[config.mk]
export PLATFORM = asap7
export DESIGN_NAME = axi4_wr_arbiter_flat
export DESIGN_NICKNAME = d
export VERILOG_FILES = /design/src/rtl/axi4_arb_pkg.sv /design/src/rtl/axi4_wr_arbiter_if.sv /design/src/rtl/axi4_rr_picker.sv /design/src/rtl/axi4_wr_arbiter.sv /design/src/flat_wrapper.sv
export SDC_FILE = /design/constraint.sdc
export NUM_CORES = 1
export LEC_CHECK = 0
export ABC_AREA = 0
export BUFFER_PORTS_ARGS = -buffer_cell BUFx2_ASAP7_75t_R
export CAP_MARGIN = 30
export CORE_ASPECT_RATIO = 2
export CORE_UTILIZATION = 49
export CORNER = BC
export CTS_CLUSTER_DIAMETER = 5
export DETAILED_ROUTE_END_ITERATION = 7
export PLACE_DENSITY = 0.84
export SYNTH_ARGS = -nofsm -noshare
export SYNTH_HDL_FRONTEND = slang
export SYNTH_HIERARCHICAL = 1
export SYNTH_MINIMUM_KEEP_SIZE = 0
export SYNTH_SLANG_ARGS = --single-unit
[constraint.sdc]
# times in ps, capacitances in fF
create_clock -name clk -period 210 [get_ports clk]
set_input_delay 21 -clock clk [delete_from_list [all_inputs] [get_ports clk]]
set_output_delay 21 -clock clk [all_outputs]
set_load 1 [all_outputs]
[src/rtl/axi4_arb_pkg.sv]
// Shared types and constants for the AXI4 crossbar arbiters.
package axi4_arb_pkg;

    localparam int unsigned BEAT_CNT_W = 8;

    typedef enum logic [1:0] {
        ARB_IDLE,
        ARB_ADDR,
        ARB_DATA,
        ARB_RESP
    } arb_state_e;

endpackage

[src/rtl/axi4_wr_arbiter_if.sv]
// Write-arbiter bus bundle: requests and slave-side handshakes in, grant state out.
interface axi4_wr_arbiter_if #(
    parameter int unsigned MASTER_NUM = 4,
    parameter int unsigned ID_W       = $clog2(MASTER_NUM)
);
    import axi4_arb_pkg::*;

    logic [MASTER_NUM-1:0] aw_req;
    logic                  s_awvalid;
    logic                  s_awready;
    logic                  s_wvalid;
    logic                  s_wready;
    logic                  s_wlast;
    logic                  s_bvalid;
    logic                  s_bready;
    logic [MASTER_NUM-1:0] grant;
    logic [ID_W-1:0]       grant_id;
    logic                  grant_valid;
    logic                  w_en;
    logic [BEAT_CNT_W-1:0] beat_cnt;

    // Arbiter side.
    modport slave (
        input  aw_req, s_awvalid, s_awready, s_wvalid, s_wready, s_wlast, s_bvalid, s_bready,
        output grant, grant_id, grant_valid, w_en, beat_cnt
    );

    // Crossbar side.
    modport master (
        output aw_req, s_awvalid, s_awready, s_wvalid, s_wready, s_wlast, s_bvalid, s_bready,
        input  grant, grant_id, grant_valid, w_en, beat_cnt
    );

endinterface

[src/rtl/axi4_rr_picker.sv]
// Combinational round-robin picker: first requester after last_id, wrapping.
module axi4_rr_picker #(
    parameter int unsigned MASTER_NUM = 4,
    parameter int unsigned ID_W       = $clog2(MASTER_NUM)
) (
    input  logic [MASTER_NUM-1:0] req,
    input  logic [ID_W-1:0]       last_id,
    output logic [MASTER_NUM-1:0] gnt_onehot,
    output logic [ID_W-1:0]       gnt_id,
    output logic                  gnt_any
);

    always_comb begin
        gnt_onehot = '0;
        gnt_id     = '0;
        gnt_any    = 1'b0;
        // Offsets 1..MASTER_NUM so last_id itself is scanned last.
        for (int unsigned k = 1; k <= MASTER_NUM; k++) begin
            logic [ID_W-1:0] idx;
            idx = ID_W'((32'(last_id) + k) % MASTER_NUM);
            if (!gnt_any && req[idx]) begin
                gnt_any         = 1'b1;
                gnt_onehot[idx] = 1'b1;
                gnt_id          = idx;
            end
        end
    end

endmodule

[src/rtl/axi4_wr_arbiter.sv]
// Per-slave AXI4 write-path arbiter; holds a round-robin grant for a whole write burst.
// Define AXI4_ARB_BLOCK_B_EN to also hold the grant through the B handshake.
module axi4_wr_arbiter
    import axi4_arb_pkg::*;
#(
    parameter int unsigned MASTER_NUM = 4,
    parameter int unsigned ID_W       = $clog2(MASTER_NUM)
) (
    input  logic               clk,
    input  logic               rstn,
    axi4_wr_arbiter_if.slave   bus
);

    arb_state_e            state_q, state_d;
    logic [MASTER_NUM-1:0] grant_q, grant_d;
    logic [ID_W-1:0]       grant_id_q, grant_id_d;
    logic                  grant_valid_q, grant_valid_d;
    logic [BEAT_CNT_W-1:0] beat_cnt_q, beat_cnt_d;
    logic [ID_W-1:0]       last_id_q, last_id_d;

    logic [MASTER_NUM-1:0] pick_onehot;
    logic [ID_W-1:0]       pick_id;
    logic                  pick_any;
    logic                  aw_hs, w_hs, release_grant;

    axi4_rr_picker #(
        .MASTER_NUM (MASTER_NUM),
        .ID_W       (ID_W)
    ) u_picker (
        .req        (bus.aw_req),
        .last_id    (last_id_q),
        .gnt_onehot (pick_onehot),
        .gnt_id     (pick_id),
        .gnt_any    (pick_any)
    );

    assign aw_hs = bus.s_awvalid & bus.s_awready;
    assign w_hs  = bus.s_wvalid & bus.s_wready;

`ifdef AXI4_ARB_BLOCK_B_EN
    logic b_hs;
    assign b_hs = bus.s_bvalid & bus.s_bready;
`else
    logic unused_b;
    assign unused_b = bus.s_bvalid ^ bus.s_bready;
`endif

    always_comb begin
        state_d       = state_q;
        grant_d       = grant_q;
        grant_id_d    = grant_id_q;
        grant_valid_d = grant_valid_q;
        beat_cnt_d    = beat_cnt_q;
        last_id_d     = last_id_q;
        release_grant = 1'b0;

        unique case (state_q)
            ARB_IDLE: begin
                if (pick_any) begin
                    grant_d       = pick_onehot;
                    grant_id_d    = pick_id;
                    grant_valid_d = 1'b1;
                    last_id_d     = pick_id;
                    beat_cnt_d    = '0;
                    state_d       = ARB_ADDR;
                end
            end
            ARB_ADDR: begin
                if (aw_hs) state_d = ARB_DATA;
            end
            ARB_DATA: begin
                if (w_hs) begin
                    if (beat_cnt_q != '1) beat_cnt_d = beat_cnt_q + BEAT_CNT_W'(1);
                    if (bus.s_wlast) begin
`ifdef AXI4_ARB_BLOCK_B_EN
                        state_d = ARB_RESP;
`else
                        release_grant = 1'b1;
`endif
                    end
                end
            end
`ifdef AXI4_ARB_BLOCK_B_EN
            ARB_RESP: begin
                if (b_hs) release_grant = 1'b1;
            end
`endif
            default: release_grant = 1'b1;
        endcase

        // grant_id is kept after release; only grant/grant_valid clear.
        if (release_grant) begin
            state_d       = ARB_IDLE;
            grant_d       = '0;
            grant_valid_d = 1'b0;
        end
    end

    always_ff @(posedge clk or negedge rstn) begin
        if (!rstn) begin
            state_q       <= ARB_IDLE;
            grant_q       <= '0;
            grant_id_q    <= '0;
            grant_valid_q <= 1'b0;
            beat_cnt_q    <= '0;
            last_id_q     <= ID_W'(MASTER_NUM - 1);
        end else begin
            state_q       <= state_d;
            grant_q       <= grant_d;
            grant_id_q    <= grant_id_d;
            grant_valid_q <= grant_valid_d;
            beat_cnt_q    <= beat_cnt_d;
            last_id_q     <= last_id_d;
        end
    end

    assign bus.grant       = grant_q;
    assign bus.grant_id    = grant_id_q;
    assign bus.grant_valid = grant_valid_q;
    assign bus.w_en        = (state_q == ARB_DATA);
    assign bus.beat_cnt    = beat_cnt_q;

endmodule

[src/flat_wrapper.sv]
// flat-port wrapper written by rule: the top's interface ports become plain ports
module axi4_wr_arbiter_flat import axi4_arb_pkg::*;
#(
    parameter int unsigned MASTER_NUM = 4,
    parameter int unsigned ID_W       = $clog2(MASTER_NUM)
)
  (clk, rstn, bus_aw_req, bus_s_awvalid, bus_s_awready, bus_s_wvalid, bus_s_wready, bus_s_wlast, bus_s_bvalid, bus_s_bready, bus_grant, bus_grant_id, bus_grant_valid, bus_w_en, bus_beat_cnt);
  axi4_wr_arbiter_if #(.MASTER_NUM(MASTER_NUM), .ID_W(ID_W)) bus_i ();
  input  logic clk;
  input  logic rstn;
  input wire logic [$bits(bus_i.aw_req)-1:0] bus_aw_req;
  input wire logic [$bits(bus_i.s_awvalid)-1:0] bus_s_awvalid;
  input wire logic [$bits(bus_i.s_awready)-1:0] bus_s_awready;
  input wire logic [$bits(bus_i.s_wvalid)-1:0] bus_s_wvalid;
  input wire logic [$bits(bus_i.s_wready)-1:0] bus_s_wready;
  input wire logic [$bits(bus_i.s_wlast)-1:0] bus_s_wlast;
  input wire logic [$bits(bus_i.s_bvalid)-1:0] bus_s_bvalid;
  input wire logic [$bits(bus_i.s_bready)-1:0] bus_s_bready;
  output wire logic [$bits(bus_i.grant)-1:0] bus_grant;
  output wire logic [$bits(bus_i.grant_id)-1:0] bus_grant_id;
  output wire logic [$bits(bus_i.grant_valid)-1:0] bus_grant_valid;
  output wire logic [$bits(bus_i.w_en)-1:0] bus_w_en;
  output wire logic [$bits(bus_i.beat_cnt)-1:0] bus_beat_cnt;
  assign bus_i.aw_req = bus_aw_req;
  assign bus_i.s_awvalid = bus_s_awvalid;
  assign bus_i.s_awready = bus_s_awready;
  assign bus_i.s_wvalid = bus_s_wvalid;
  assign bus_i.s_wready = bus_s_wready;
  assign bus_i.s_wlast = bus_s_wlast;
  assign bus_i.s_bvalid = bus_s_bvalid;
  assign bus_i.s_bready = bus_s_bready;
  assign bus_grant = bus_i.grant;
  assign bus_grant_id = bus_i.grant_id;
  assign bus_grant_valid = bus_i.grant_valid;
  assign bus_w_en = bus_i.w_en;
  assign bus_beat_cnt = bus_i.beat_cnt;
  axi4_wr_arbiter #(.MASTER_NUM(MASTER_NUM), .ID_W(ID_W)) u_core (.clk(clk), .rstn(rstn), .bus(bus_i));
endmodule
# ---- After elaboration in Yosys (flattened, before gate mapping)
# Index checks and enable logic that the tools add are counted.
dict set report word_totals {
  out_inout_bits 16
  register_bits 19
  inputBits 13
  word_cells 97
}
dict set report classes {
  addsub 5
  bitwise_logic 5
  muxes 45
  magnitude_cmp 8
  eq_ne 8
  n_reduce_logical 20
}
# operator n
set ops {}
lappend ops {{2-to-1 mux 4 bit} 7}
lappend ops {{2-to-1 mux 8 bit} 3}
lappend ops {{2-to-1 mux 1 bit} 17}
lappend ops {{case mux 8 bit (2 select lines)} 1}
lappend ops {{2-to-1 mux 2 bit} 7}
lappend ops {{less-than comparator 2 x 3 -> 1 bit, second input constant} 4}
lappend ops {{bitwise OR 4 bit} 3}
lappend ops {{adder 8 x 1 -> 8 bit, second input constant} 1}
lappend ops {{binary-select mux 1 bit (select 2 bit)} 4}
lappend ops {{demux 1 bit (select 2 bit)} 4}
lappend ops {{>= comparator 2 x 1 -> 1 bit, second input constant} 4}
lappend ops {{!= test 8 bit, second input constant} 1}
lappend ops {{logical AND 1 bit} 7}
lappend ops {{!= test 2 x 1 -> 1 bit, second input constant} 3}
lappend ops {{!= test 3 x 1 -> 1 bit, second input constant} 2}
lappend ops {{nonzero test 2 bit} 3}
lappend ops {{adder 2 x 1 -> 2 bit, second input constant} 2}
lappend ops {{adder 2 bit, second input constant} 2}
lappend ops {{case mux 2 bit (2 select lines)} 1}
lappend ops {{AND reduction 2 bit} 2}
lappend ops {{AND reduction 4 bit} 1}
lappend ops {{logical NOT 1 bit} 3}
lappend ops {{AND reduction 3 bit} 1}
lappend ops {{nonzero test 3 bit} 1}
lappend ops {{6 further kinds} 7}

# ---- Depth between registers and ports, before layout
dict set report logic_depth {
  ltp_word 16
  mapped_depth 7
  depth_no_buf 6
}

# ---- By module
# Netlist, hierarchy kept.
# module n_inst cells_per_inst area_per_inst_um2
set by_module_without_submodules {}
lappend by_module_without_submodules {axi4_wr_arbiter 1 102 14.376}
lappend by_module_without_submodules {axi4_rr_picker 1 33 3.324}

# ---- Worst setup path before layout
# Ideal clock, no wire load.
dict set report synth_timing {
  path_type {reg-to-reg}
  from {register u_core.beat_cnt_q[3], in the netlist u_core/bus.beat_cnt[3]}
  to {register u_core.beat_cnt_q[1], in the netlist u_core/bus.beat_cnt[1]}
  arrival_ps 198.0
  path_slack_ps -2.9
  stages_incl_launch_ff 6
  synth_period_minus_slack_ps 212.9
  path_cell_list {DFFASRHQNx1 > OR5x2 > OR4x2 > NAND2x1 > AO32x1 > AO32x1}
}
dict set report synth_between {
  elab_chain_cells 3
}
# item line_no
set synth_lines {}
lappend synth_lines {{start: declaration} axi4_wr_arbiter.sv:18} ;# logic [BEAT_CNT_W-1:0] beat_cnt_q, beat_cnt_d;
lappend synth_lines {{start signal: assignment} axi4_wr_arbiter.sv:112} ;# beat_cnt_q <= beat_cnt_d;
lappend synth_lines {{!= test 8 bit} axi4_wr_arbiter.sv:73} ;# if (beat_cnt_q != '1) beat_cnt_d = beat_cnt_q + BEAT_CNT_W'(1);
lappend synth_lines {{!= test 2 x 1 -> 1 bit (no line)} --}
lappend synth_lines {{AND reduction 4 bit (no line)} --}
# Every way passes these cells.
# A chain may end at the register's enable or synchronous reset.

# ---- Final worst setup path
dict set report layout_timing {
  from {register u_core.beat_cnt_q[2], in the netlist u_core/bus.beat_cnt[2]}
  to {register u_core.beat_cnt_q[5], in the netlist u_core/bus.beat_cnt[5]}
}
dict set report layout_between {
  elab_chain_cells 4
  elab_cells_between_ends 7
  classes_between {add/sub: 1; eq/ne: 2; mux: 3; reduce/logical: 1}
}
# item line_no
set layout_lines {}
lappend layout_lines {{adder 8 x 1 -> 8 bit} axi4_wr_arbiter.sv:73}
lappend layout_lines {{2-to-1 mux 8 bit} axi4_wr_arbiter.sv:73}
lappend layout_lines {{2-to-1 mux 8 bit} axi4_wr_arbiter.sv:72} ;# if (w_hs) begin
lappend layout_lines {{case mux 8 bit (2 select lines)} axi4_wr_arbiter.sv:57} ;# unique case (state_q)
# Parallel ways exist; a longest one is shown, timed or not. The select of a mux whose other input is x is not followed.

==> results.md <==
* Reg-to-reg endpoint: u_core/bus.beat_cnt[5]
* DR WL M4 at 25 µm
* Maximum root-to-sink buffer count at 2
* Worst Tran Pin Value at 64.04 ps
* Pins Over Slew Limit at 0
* Clock latency on the worst-skew pair at 33 ps
* Largest family of logic cells by synthesized area: compound AO/OA/AOI/OAI gates
* Ant. Diodes at 0
* FP Rows at 31
* Grt ovf at 0
* Number of global-route vias before repair at 1379
* HPWL Detailed at 303.3 µm
* Die H at 10.50 µm
* Area share of the largest cell type after synthesis at 40.69%
* Yosys reg bits at 19
* Crit path DAT at 224 ps
* Hold Fails Final Rpt at 0
* Crit. End Element: register
* Cell count after synthesis at 135
* Relative slew slack at 79.99%
* Compound-gate portion of the synthesized area at 25.78%
* Pleak at 11.06 nW
* Hold Path End: u_core/state_q[1]
* Max stage delay on crit path at 49 ps
* Top_reg_cell synth: DFFASRHQNx1
* Power Density at 25530 nW/µm²
* Synth area leaders: DFFASRHQNx1 41%, AO21x1 5.9%, INVx1 5.9%
* CTS tree: done
* Share of post-route cells with drive strength above 1 at 35.29%
* Fmax achieved at 4916 MHz
* Crit start category: register
* Crit path required time at 230 ps
* Total CTS buffers at 3
* Drt total wl at 362 µm
* Share of flip-flops with an asynchronous set or reset at 100.0%
* Die Width at 6.249 µm
* Flop2flop setup slack at 7 ps
* Via count at 1412
* Post-synthesis simple-gate area fraction at 22.08%
* Core area at 35.25 µm²
* Port Buffers at 26
* Hold WC Path Type: primary input to register
* Root Buffer: BUFx2
* Period utilization at 96.87%
* Max Cap Viol at 0
* RR Startpoint: u_core/bus.beat_cnt[2]
* Final setup fails at 0
* Die Area at 65.60 µm²
* Post-CTS Resized at 0
* Xor/xnor cell area share of the yosys netlist at 0%
* Hold depth at 2
* Tmin final at 203.4 ps
* Status: finished clean
* Hold WS at 2.192 ps
* Leading area contributor after synthesis: DFFASRHQNx1
* First-pass GRT wire length at 589 µm
* Starting density of the core at 50.21%
* Clock Sinks at 19
* DR DRC count at 0
* Final clock skew at 2.374 ps
* Pre-antenna DRT Iters at 3
* Synthesized area per cell at 0.1311 µm²
* Critical Path Slowest Stage Cell: DFFASRHQNx1
* Routed length per placed instance at 1.454 µm
* Worst hold start: bus_s_awvalid
* Sequential share of the synthesized area at 40.69%
* Unrepaired setup endpoints after global routing: no
* CP Class: register to register
* GP Congestion at 0.5627
* H-Tree Level Count at 1
* Worst-path clk slew at 23 ps
* YS warnings at 34
* Adder-Cell Fraction of Synth Area at 0%
* Filler cell count at 198
* Area grow syn2layout at 28.34%
* Peak supply drop at 6273 µV
* Core Util, Final at 64.43%
* R2R depth at 5
* Vias/cell at 5.671
* Area of the mapped netlist at 17.70 µm²
* Fin nets at 201
* GRT Total Usage at 7.123%
* Largest net degree at the start of global routing at 20
* Iteration-0 DRC Markers at 12
* Final ANT Viol Nets at 0
* Routed length on M2 at 98 µm
* M3 wire length at 223 µm
* Worst-path maximum fanout at 6
* CP Cell Sequence: OR5x2 -> OR4x2 -> AO21x2 -> AO21x1 -> NAND2x1
* IO Pins at 29
* Synth unique cells at 28
==> sequential cells by signal (all words and copies together) (netlist names) <==
| name | cells |
|---|---|
| u_core/bus.beat_cnt | 8 |
| u_core/bus.grant | 4 |
| u_core/bus.grant_id | 2 |
| u_core/last_id_q | 2 |
| u_core/state_q | 2 |
| u_core/bus.grant_valid | 1 |
==> power breakdown <==
part            total, W  switching [W]  internal [W]  leakage [nW]
sequential      0.000190      0.0000255      0.000164          2.05
combinational   0.000324       0.000177      0.000147          8.83
clock          0.0000659      0.0000404     0.0000255         0.174
==> what timing repair did <==
action | 4_1_cts | 5_1_grt
setup endpoints to repair | 0 | 1
setup buffers | 0 | 1
hold buffers | 1 | 1
endpoints found under the hold margin | 17 | 1
==> cell type report <==
type,count,area [µm²],area share (%)
inverter,27,1.225,5.392
timing repair buffer,37,2.829,12.45
sequential,19,7.203,31.71
multi-input combinational,81,8.529,37.55
tie,19,0.8311,3.659
tap,62,1.808,7.959
clock buffer,4,0.2916,1.284
==> cells in the final DEF, fill, tap and decap left out, drive strengths merged <==
| cell | instances |
|---|---|
| OR5 | 1 |
| TIEHI | 19 |
| AND3 | 6 |
| OR4 | 5 |
| OAI22 | 1 |
| OR2 | 2 |
| OA211 | 8 |
| AO32 | 3 |
| OAI21 | 9 |
| AO221 | 2 |
| AND2 | 3 |
| AO21 | 13 |
| NAND3 | 2 |
| NAND2 | 10 |
| OA21 | 2 |
| NOR2 | 4 |
| DFFASRHQN | 19 |
| OR3 | 6 |
| BUF | 41 |
| AND4 | 2 |
| INV | 27 |
| OA31 | 2 |
==> stage by stage <==
stage / instance area, µm² / setup TNS [ps] / cells / worst slack (ps) / power, W
after floorplan: 18.55 / -6.275 / 153 / -2.056 / 0.0004611
after global placement: 22.19 / 0 / 242 / 9.577 / 0.0005091
after detailed placement: 22.19 / 0 / 242 / 8.065 / 0.0005161
after CTS: 22.56 / 0 / 247 / 4.975 / 0.0005802
after global routing: 22.72 / 0 / 249 / 2.220 / 0.0006024
final: 22.72 / 0 / 249 / 6.581 / 0.0005800
==> worst max-delay path, delay by kind of cell, from the launching register on <==
family,cells,cell delay (ps)
AOI/OAI and AO/OA,2,48
DFF,1,49
and+or+nand+nor,3,92
==> synthesized netlist by cell type (3+ instances only) <==
cell,number
INVx1,24
NOR2x1,4
OAI21x1,9
AND3x1,6
INVx2,3
OA211x2,8
OR3x1,5
AO32x1,3
AND2x2,3
BUFx6f,3
DFFASRHQNx1,19
NAND2x1,10
AO21x1,12
OR4x1,4
==> layer usage <==
metal | part of all wire, % | global-route usage, % | up-vias
M1 | - | - | 546
M2 | 27 | 11.00 | 777
M3 | 62 | 17.51 | 71
M4 | 6.9 | 1.932 | 18
M5 | 4.1 | 3.153 | 0
M6 | 0 | 0 | 0
M7 | 0 | 0 | -
==> kinds of logic (layout without fill, tap and decap cells) <==
kind of cell	Yosys count	count (layout)
AOI/OAI and AO/OA	40	40
buffers and inverters	34	68
DFF	19	19
other	1	19
and+or+nand+nor	41	41
==> worst max path at each step <==
stage | from | end | slack, ps | cells after the start
after floorplan | u_core/bus.beat_cnt[3] | u_core/bus.beat_cnt[3] | -2 | 5
after global placement | u_core/bus.beat_cnt[2] | u_core/bus.beat_cnt[3] | 10 | 5
after detailed placement | u_core/bus.beat_cnt[2] | u_core/bus.beat_cnt[5] | 8 | 5
after CTS | u_core/bus.beat_cnt[2] | u_core/bus.beat_cnt[5] | 5 | 5
after global routing | u_core/bus.beat_cnt[2] | u_core/bus.beat_cnt[5] | 2 | 5
final | u_core/bus.beat_cnt[2] | u_core/bus.beat_cnt[5] | 7 | 5
Note: power is estimated with default switching activity, not from simulation.
